[src/rtl/hssaer_tx_arb_pkg.sv]
// hssaer_tx_arb_pkg: shared defaults and tag-concatenation width rule for the HSSAER TX arbiter
package hssaer_tx_arb_pkg;
  localparam int def_dsize = 16;
  localparam int def_nch = 4;
  localparam int def_chw = 2;
  localparam int def_kaper = 1024;
  function automatic int pay_w(input int dsize, input int chw);
    return dsize - chw;
  endfunction
endpackage

[src/rtl/hssaer_rr_pick.sv]
// hssaer_rr_pick: combinational round-robin picker searching upward from ptr+1 with wrap
module hssaer_rr_pick #(
  parameter int nch = 4,
  parameter int iw = 2
) (
  input  logic [nch-1:0] req,
  input  logic [iw-1:0]  ptr,
  output logic [nch-1:0] gnt,
  output logic [iw-1:0]  idx,
  output logic           any
);
  logic [iw-1:0] j;
  always_comb begin
    gnt = '0;
    idx = '0;
    any = 1'b0;
    j = '0;
    for (int k = 1; k <= nch; k++) begin
      j = iw'((int'(ptr) + k) % nch);
      if (!any && req[j]) begin
        any = 1'b1;
        idx = j;
        gnt[j] = 1'b1;
      end
    end
  end
endmodule

[src/rtl/hssaer_tx_arb.sv]
// hssaer_tx_arb: round-robin merge of tagged channel events into one HSSAER transmitter, with keepalive
module hssaer_tx_arb
  import hssaer_tx_arb_pkg::*;
#(
  parameter int dsize = def_dsize,
  parameter int nch = def_nch,
  parameter int chw = def_chw,
  parameter int kaper = def_kaper
) (
  input  logic                          clkp,
  input  logic                          rst,
  input  logic [nch*pay_w(dsize,chw)-1:0] ch_ae,
  input  logic [nch-1:0]                ch_src_rdy,
  output logic [nch-1:0]                ch_dst_rdy,
  input  logic [nch-1:0]                ch_en,
  output logic [dsize-1:0]              ae,
  output logic                          src_rdy,
  input  logic                          dst_rdy,
  output logic                          keepalive,
  output logic                          busy
);
  localparam int aw = pay_w(dsize, chw);
  localparam int pw = $clog2(nch);
  localparam int kw = kaper > 0 ? $clog2(kaper + 1) : 1;
  logic [pw-1:0] ptr;
  logic [pw-1:0] idx;
  logic [nch-1:0] gnt;
  logic any;
  logic [kw-1:0] kcnt;
  logic load_ok;
  logic grant;
  assign load_ok = ~src_rdy | dst_rdy;
  assign ch_dst_rdy = (load_ok && !rst) ? gnt : '0;
  assign grant = |ch_dst_rdy;
  assign busy = src_rdy | |(ch_en & ch_src_rdy);
  hssaer_rr_pick #(.nch(nch), .iw(pw)) u_pick (
    .req(ch_en & ch_src_rdy),
    .ptr(ptr),
    .gnt(gnt),
    .idx(idx),
    .any(any)
  );
  always_ff @(posedge clkp) begin
    if (rst) begin
      src_rdy <= 1'b0;
      ae <= '0;
      ptr <= pw'(nch - 1);
      kcnt <= '0;
      keepalive <= 1'b0;
    end else begin
      if (grant) begin
        ae <= {chw'(idx), ch_ae[int'(idx)*aw +: aw]};
        src_rdy <= 1'b1;
        ptr <= idx;
      end else if (dst_rdy) begin
        src_rdy <= 1'b0;
      end
      keepalive <= 1'b0;
      if (kaper == 0 || grant) begin
        kcnt <= '0;
      end else if (!src_rdy) begin
        kcnt <= kcnt == kw'(kaper - 1) ? '0 : kcnt + 1'b1;
        keepalive <= kcnt == kw'(kaper - 1);
      end
    end
  end
endmodule

[config.mk]
export PLATFORM = asap7
export DESIGN_NAME = hssaer_tx_arb
export DESIGN_NICKNAME = d
export VERILOG_FILES = /design/src/rtl/hssaer_tx_arb_pkg.sv /design/src/rtl/hssaer_rr_pick.sv /design/src/rtl/hssaer_tx_arb.sv
export SDC_FILE = /design/constraint.sdc
export NUM_CORES = 1
export LEC_CHECK = 0
export ABC_CLOCK_PERIOD_IN_PS = 340
export BUFFER_PORTS_ARGS = -buffer_cell BUFx2_ASAP7_75t_R
export CELL_PAD_IN_SITES_DETAIL_PLACEMENT = 0
export CELL_PAD_IN_SITES_GLOBAL_PLACEMENT = 2
export CORE_ASPECT_RATIO = 0.9
export CORE_UTILIZATION = 30
export CORNER = TC
export CTS_BUF_LIST = BUFx2_ASAP7_75t_R BUFx4_ASAP7_75t_R BUFx8_ASAP7_75t_R
export DETAILED_ROUTE_END_ITERATION = 10
export HOLD_SLACK_MARGIN = 2.0
export PLACE_DENSITY = 0.89
export SYNTH_ARGS = -nofsm -noshare
export SYNTH_HDL_FRONTEND = slang
export SYNTH_SLANG_ARGS = --single-unit
[constraint.sdc]
# times in ps, capacitances in fF
create_clock -name clkp -period 340 [get_ports clkp]
set_input_delay 34 -clock clkp [delete_from_list [all_inputs] [get_ports clkp]]
set_output_delay 34 -clock clkp [all_outputs]
set_load 0.5 [all_outputs]
==> results of run 1 <==
layout make-up:
| type | count | area share [%] |
|---|---|---|
| Multi-Input combinational cell | 160 | 43.8 |
| Sequential cell | 31 | 24.8 |
| Timing Repair Buffer | 100 | 20.6 |
| Tap cell | 66 | 5.28 |
| Inverter | 26 | 3.32 |
| Clock buffer | 8 | 2.16 |
how the worst min path moves through the flow:
stage,cells past startpoint,from,to
2_1_floorplan,1,rst,ptr[0]
4_1_cts,2,rst,ptr[0]
3_3_place_gp,1,kcnt[10],keepalive
3_5_place_dp,1,kcnt[10],keepalive
6_report,2,rst,ptr[0]
5_1_grt,2,rst,ptr[0]
synth_stat cells, drive strengths merged:
| cell | count | area share, % |
|---|---|---|
| OA211 | 2 | 0.86 |
| XNOR2 | 1 | 0.59 |
| AND5 | 3 | 1.3 |
| AND2 | 7 | 2.7 |
| OR3 | 12 | 4.1 |
| AND4 | 2 | 0.80 |
| AO22 | 2 | 0.96 |
| OR2 | 3 | 0.96 |
| BUF | 11 | 3.7 |
| DFFHQN | 31 | 33 |
| AO21 | 63 | 20 |
| AO221 | 2 | 1.1 |
| AND3 | 14 | 4.5 |
| NOR2 | 3 | 0.96 |
| NAND2 | 16 | 5.6 |
| OAI21 | 3 | 1.3 |
| AO32 | 16 | 7.3 |
| XOR2 | 1 | 0.59 |
| AO31 | 2 | 1.7 |
| AOI21 | 3 | 1.3 |
| OA21 | 3 | 1.1 |
| INV | 26 | 4.4 |
| OR4 | 2 | 0.75 |
state kept, by name, summed over array words and instances, names as in the netlist:
signal     cells
ptr            2
keepalive      1
kcnt          11
src_rdy        1
ae            16
per-stage QoR:
step | utilization, % | cell area [um2] | cells
finish | 40.9 | 36.4 | 391
detailed placement | 39.9 | 35.5 | 382
CTS | 40.8 | 36.3 | 390
global placement | 39.9 | 35.5 | 382
floorplan | - | 27.2 | 228
global route | 40.9 | 36.4 | 391
cell families after synthesis:
family / Yosys count / synth area share [%]
compound gates: 96 / 35.9
xor+xnor: 2 / 1.18
flops: 31 / 33.2
simple gates: 62 / 21.6
buf+inv: 37 / 8.15
layer usage:
metal | wire [um] | global-route usage, % | vias up
M6 | 0 | 0 | 0
M3 | 285 | 10.8 | 144
M2 | 270 | 13.1 | 1214
M4 | 78 | 3.75 | 52
M7 | 0 | 0 | -
M1 | - | - | 1019
M5 | 47 | 2.69 | 0
critical path: stages (launching register included):
cell      delay [ps]
DFFHQNx1          62
BUFx6f            26
AND5x1            37
INVx1              8
OA211x2           34
OR3x2             41
AND4x2            51
AO32x2            56
repair_timing:
action | in CTS | in global routing
hold endpoints to repair | 0 | 0
endpoints found under the setup margin | 0 | 2
setup buffers | 0 | 1
power breakdown:
part	internal (mW)	leakage (nW)	switching (mW)
sequential	0.149	6.94	0.00929
combinational	0.100	22.8	0.0885
clock	0.0373	0.887	0.0351
total	0.286	30.7	0.133
==> metrics.txt, run 1 <==
Hold Violations, Final 0; H-Tree Level Count 2; vias in the first global route 2398; Critical Path AT 377 ps; r2r worst-path depth 7; Slew @ Worst Pin 106 ps; die area 133 um2; ant diodes 0; share of layout cells above drive strength 1 44.0%; status completed; Final setup viols 0; Design Power 419 uW; CTS resizes 0; clk sink count 31; Clock Skew 4.26 ps; Routed Antenna Nets 0; Vias/cell 6.21; crit path to ae[5]; Syn Nets 295; # IOs 90; WL final 682 um; fill count 489; post-place setup slack 9.94 ps; yosys warns 1; first-pass GRT wire length 1060 um; Via Count 2429; critical path type reg2reg; DR pass1 iterations 4; Final Max Slew Viols 0; HPWL Detailed 531 um; maxcap violations 0; nets@finish 391; Skew-Pair Late Insertion Delay 50 ps; clock slew at reported path FFs 29 ps; crit path time final 330 ps; CP Launch Type register; PnR worst setup slack 9.56 ps; most common cell after layout, fill and taps aside BUFx2; final period utilization 97.2%; Root Buffer BUFx2; Synth Register Bits 31; DIE HEIGHT 11.0 um; CP endpoint kind register; initial drt markers 88; Post-Synthesis Cell Area 27.2 um2; Max VDD drop 0.00283 V; footprint of the multi-input gates 16.0 um2; FP Rows 33; GRT Residual Overflow 0; WL/cell 1.74 um; Avg Cell Area, Syn 0.119 um2; Max FO, Critical Path 28; Core Area 89.0 um2; Residual DRC 0; class of the worst hold path in2reg; sequential cell area fraction in the yosys report 33.2%; Max Root-Sink Buffers 2; Die Wd 12.0 um; setup TNS 0 ps; CTS tree built; most frequent cells in the layout BUFx2 (95), AO21x1 (63), DFFHQNx1 (31); RSZ-0062 raised after global routing false; synthesis-to-finish area growth 33.9%; PwrDens 11500 nW/um2; crit path from ptr[1]; Seq. cell area 9.04 um2; WP data required 386 ps; port buffer count 89; WHS 10.0 ps; hold-fix buffers at CTS 0; largest net degree at the start of global routing 29; Peak Freq 3030 MHz; register-to-register setup slack 10 ps; Initial Util 30.6%; leak pwr 30.7 nW; Mapped Cells 228; number of distinct library cells after synthesis 34; Worst R2R End ae[5]; gp weighted congestion 0.534; Inserted Clock Buffers 5; R2R Path Start ptr[1]; Rel. slew slack 66.9%; gr usage total 6.14%
Note: power is estimated with default switching activity, not from simulation.
==> run 2, diff against run 1 <==
Settings changed: CAP_MARGIN set to 20, PLACE_DENSITY 0.89 to 0.94.
==> run 2 against run 1 <==
  * First-iteration DRC count is 40% lower
  * Critical path depth stayed put
  * Clock skew is 0.62 ps lower
  * Fmax is 0.85% higher
  * Clock power is 0.6% higher
  * Routed wire length is 2.2% lower
  * Global-route usage is 0.062 points lower
  * Sequential share of layout area is 0.12 points higher
  * Sequential power hardly changed
  * Combinational power hardly changed
  * Register-to-register slack better by 6 ps
==> metrics.txt, run 2 (synthesized netlist as in run 1, its figures left out) <==
Peak Freq 3050 MHz (+0.85%); vias in the first global route 2408 (+0.42%); Die Wd 12.0 um (unchanged); WL final 667 um (-2.2%); Inserted Clock Buffers 5 (unchanged); Residual DRC 0 (unchanged); r2r worst-path depth 8 (+1); Final setup viols 0 (unchanged); Core Area 89.0 um2 (unchanged); clock slew at reported path FFs 28 ps (-2 ps); CP endpoint kind primary output; crit path from ptr[1]; largest net degree at the start of global routing 29 (unchanged); CTS resizes 0 (unchanged); gr usage total 6.08% (-0.062 points); DIE HEIGHT 11.0 um (unchanged); Vias/cell 6.30 (+1.3%); crit path time final 328 ps (-2.78 ps); Slew @ Worst Pin 105 ps (-0.898 ps); WP data required 306 ps (-80 ps); fill count 476 (-2.7%); WL/cell 1.71 um (-1.7%); synthesis-to-finish area growth 33.2%; slowest stage delay, CP 74 ps (+13 ps); final core utilization 40.7% (-0.20 points); Max VDD drop 0.00355 V (+25%); largest registers ae x16, kcnt x11, ptr x2; gp weighted congestion 0.537 (+0.66%); Max FO, Critical Path 6 (-79%); status completed; hold-fix buffers at CTS 0 (unchanged); Root Buffer BUFx2; WHS 12.1 ps (+2.02 ps); CTS tree built; Seq. cell area 9.04 um2 (unchanged); Max Root-Sink Buffers 2 (unchanged); critical path's slowest cell DFFHQNx1; crit path to ch_dst_rdy[3]; post-place setup slack 13.9 ps (+3.94 ps); critical path type reg2out; register-to-register setup slack 15 ps (+6 ps); most frequent cells in the layout BUFx2 (95), AO21x1 (63), DFFHQNx1 (31); Initial Util 30.6% (unchanged); share of layout cells above drive strength 1 43.7% (-0.35 points); GRT Residual Overflow 0 (unchanged); Rel. slew slack 67.2% (+0.28 points); nets@finish 389 (-0.51%); most common cell after layout, fill and taps aside BUFx2; Most flops, register ae; max reg flops 16 (unchanged); PnR worst setup slack 12.3 ps (+2.78 ps); maxcap violations 0 (unchanged); HPWL Detailed 537 um (+1.2%); final period utilization 96.4% (-0.82 points); ant diodes 0 (unchanged); first-pass GRT wire length 1060 um (unchanged); R2R Path Start ptr[1]; DR pass1 iterations 3 (-1); # IOs 90 (unchanged); Post-CTS Setup Bufs 0 (unchanged); initial drt markers 53 (-40%); Placed Area 35.5 um2 (-0.25%); setup TNS 0 ps (unchanged); Worst R2R End ae[11]; CP Launch Type register; Layout Cell Area excl Fill 36.2 um2 (-0.48%); Final Max Slew Viols 0 (unchanged); Hold Violations, Final 0 (unchanged); RSZ-0062 raised after global routing false; Via Count 2449 (+0.82%); PwrDens 11600 nW/um2 (+0.44%); leak pwr 30.1 nW (-1.7%); class of the worst hold path in2reg; Critical Path AT 294 ps (-83 ps); FP Rows 33 (unchanged); Critical Path, Cell by Cell BUFx3 > NAND2x1 > OA21x2 > OA211x2 > OR3x2 > INVx3 > BUFx2; Skew-Pair Late Insertion Delay 50 ps (about the same); Finished Layout Cells 389 (-0.51%); Routed Antenna Nets 0 (unchanged); Design Power 419 uW (about the same); Post-Place Cells 381 (-0.26%); H-Tree Level Count 2 (unchanged); footprint of the multi-input gates 16.0 um2 (unchanged); clk sink count 31 (unchanged); die area 133 um2 (unchanged); Clock Skew 3.64 ps (-0.620 ps); port buffer count 89 (unchanged)
## run 2: cell types whose count changed in the layout (fill, tap and decap cells not counted)
cell	delta
BUFx3	-2
## run 2: how the worst min path moves through the flow
stage	start	to	slack [ps]	depth (start not counted)
2_1_floorplan	rst	ptr[0]	44	1
3_3_place_gp	kcnt[10]	keepalive	54	1
3_5_place_dp	kcnt[10]	keepalive	55	1
4_1_cts	rst	ptr[0]	9	2
5_1_grt	rst	ptr[0]	9	2
6_report	rst	ptr[0]	12	2
## run 2: where the power goes
part / switching (mW) / leakage (nW) / internal (mW)
Clock: 0.0355 / 0.887 / 0.0374
Sequential: 0.0101 / 6.94 / 0.149
Combinational: 0.0874 / 22.3 / 0.0997
Total: 0.133 / 30.1 / 0.286
## run 2: layout make-up
type                            instances  share of cell area [%]
Inverter                               26                    3.34
Sequential cell                        31                    24.9
Tap cell                               66                    5.31
Multi-Input combinational cell        160                    44.0
Timing Repair Buffer                   98                    20.2
Clock buffer                            8                    2.17
## run 2: critical path, delay by kind of cell, from the launching register on
family,cells,cell delay (ps)
AOI/OAI and AO/OA,2,56
buffers and inverters,3,58
DFF,1,74
and+or+nand+nor,2,54
## run 2: metal layers
metal  GRT usage (%)  part of all wire [%]  wire length, um
M5              2.75                   7.3               49
M3              11.1                    42              279
M4              3.84                    13               84
M7                 0                     0                0
M6                 0                     0                0
M2              12.3                    38              253
==> run 3, diff against run 2 <==
Settings changed: PLACE_DENSITY 0.94 to 0.91.
==> run 3 against run 2 <==
  * Worst hold slack got worse by 1.8 ps
  * Design area fell by 0.48%
  * Clock skew is 0.47 ps higher
  * Critical endpoint unchanged
  * Largest cell class unchanged
==> metrics.txt, run 3 (synthesized netlist as in run 1, its figures left out) <==
status completed; crit path time final 329 ps (+1.48 ps); GRT Residual Overflow 0 (unchanged); largest registers ae x16, kcnt x11, ptr x2; Core Area 89.0 um2 (unchanged); vias in the first global route 2404 (-0.17%); Via Count 2420 (-1.2%); Routed Antenna Nets 0 (unchanged); synthesis-to-finish area growth 32.6%; Clock Skew 4.11 ps (+0.471 ps); Final setup viols 0 (unchanged); hold-fix buffers at CTS 0 (unchanged); post-place setup slack 19.5 ps (+5.58 ps); most common cell after layout, fill and taps aside BUFx2; largest net degree at the start of global routing 29 (unchanged); setup TNS 0 ps (unchanged); CTS tree built; DIE HEIGHT 11.0 um (unchanged); CP Launch Type register; WP data required 306 ps (about the same); H-Tree Level Count 2 (unchanged); critical path's slowest cell DFFHQNx1; Initial Util 30.6% (unchanged); slowest stage delay, CP 62 ps (-12 ps); Hold Violations, Final 0 (unchanged); Max Root-Sink Buffers 2 (unchanged); RSZ-0062 raised after global routing false; nets@finish 387 (-0.51%); Die Wd 12.0 um (unchanged); Finished Layout Cells 387 (-0.51%); Sw Pwr 135 uW (+1.3%); max reg flops 16 (unchanged); Seq pwr share 38.6% (+0.7 points); share of layout cells above drive strength 1 43.3% (-0.35 points); Switching Share 33.0% (+1.2 points); die area 133 um2 (unchanged); initial drt markers 59 (+11%); Critical Path, Cell by Cell BUFx6f > AND5x1 > INVx1 > OA211x2 > OR3x2 > INVx3 > BUFx2; Post-CTS Setup Bufs 0 (unchanged); Internal Power 274 uW (-4.1%); HPWL Detailed 531 um (-1.2%); power share of the clock group 15.8% (-1.6 points); Final Max Slew Viols 0 (unchanged); Skew-Pair Late Insertion Delay 50 ps (about the same); final period utilization 96.8% (+0.44 points); gp weighted congestion 0.524 (-2.4%); clock slew at reported path FFs 31 ps (+3 ps); Critical Path AT 295 ps (about the same); most frequent cells in the layout BUFx2 (94), AO21x1 (63), DFFHQNx1 (31); Vias/cell 6.25 (-0.67%); first-pass GRT wire length 1050 um (-1.5%); WL final 661 um (-0.90%); CP endpoint kind primary output; CTS resizes 0 (unchanged); port buffer count 89 (unchanged); Residual DRC 0 (unchanged); clk sink count 31 (unchanged); Slew @ Worst Pin 103 ps (-2.27 ps); Max VDD drop 0.00343 V (-3.4%); Root Buffer BUFx2; combinational share of power 45.5% (+0.8 points); Inserted Clock Buffers 5 (unchanged); Post-Place Cells 379 (-0.52%); class of the worst hold path in2reg; WL/cell 1.71 um (-0.39%); FP Rows 33 (unchanged); Max FO, Critical Path 11 (+5); leak pwr 30.0 nW (-0.37%); PwrDens 11300 nW/um2 (-1.9%); gr usage total 6.01% (-0.072 points); # IOs 90 (unchanged); fill count 478 (+0.42%); largest delay contributor family on the critical path simple AND/OR/NAND/NOR gates; Rel. slew slack 67.9% (+0.71 points); Most flops, register ae; Peak Freq 3040 MHz (-0.45%); PnR worst setup slack 10.9 ps (-1.48 ps); DR pass1 iterations 3 (unchanged); worst path buffer plus inverter count 4 (+1); ant diodes 0 (unchanged); maxcap violations 0 (unchanged); critical path type reg2out
run 3: cell types whose count changed in the layout (fill, tap and decap cells not counted):
| cell | delta |
|---|---|
| INVx3 | +1 |
| BUFx6f | +2 |
| BUFx3 | -4 |
| INVx2 | +1 |
| BUFx2 | -1 |
| BUFx8 | -1 |
run 3: power by group through the flow:
stage	Sequential, mW	Clock, mW	Combinational [mW]
detailed placement	0.163	0	0.188
finish	0.158	0.0648	0.186
global placement	0.163	0	0.188
CTS	0.158	0.0661	0.189
floorplan	0.162	0	0.138
global route	0.159	0.0692	0.197
run 3: metrics by stage:
stage	power (mW)	hold slack, ps	area, um2	utilization [%]
6_report	0.409	10.3	36.1	40.5
5_1_grt	0.425	8.37	36.1	40.5
4_1_cts	0.413	8.87	36.1	40.5
3_5_place_dp	0.351	54.8	35.4	39.8
3_3_place_gp	0.351	54.7	35.4	39.8
2_1_floorplan	0.300	43.6	27.2	-
run 3: final cells by class:
cell class | count | area [um2] | area share [%]
Clock buffer | 6 | 0.539 | 1.50
Multi-Input combinational cell | 160 | 16.0 | 44.2
Sequential cell | 31 | 9.04 | 25.1
Tap cell | 66 | 1.92 | 5.34
Timing Repair Buffer | 96 | 7.28 | 20.2
Clock inverter | 2 | 0.131 | 0.364
Inverter | 26 | 1.21 | 3.35
run 3: path summary, 6_finish.rpt:
| check | from | end | slack [ps] | cells past startpoint |
|---|---|---|---|---|
| worst max register to register | ptr[0] | kcnt[3] | 17 | 9 |
| worst min register to register | kcnt[10] | keepalive | 53 | 1 |
| worst max-delay path | ptr[1] | ch_dst_rdy[3] | 11 | 7 |
| worst min-delay path | rst | ptr[0] | 10 | 2 |
run 3: metal layers:
layer | up-vias | share of wire [%] | global-route usage (%) | wire [um]
M2 | 1199 | 38 | 12.5 | 250
M4 | 54 | 12 | 3.48 | 77
M5 | 0 | 7.1 | 2.53 | 47
M1 | 1011 | - | - | -
M7 | - | 0 | 0 | 0
M3 | 156 | 43 | 11.1 | 285
M6 | 0 | 0 | 0 | 0
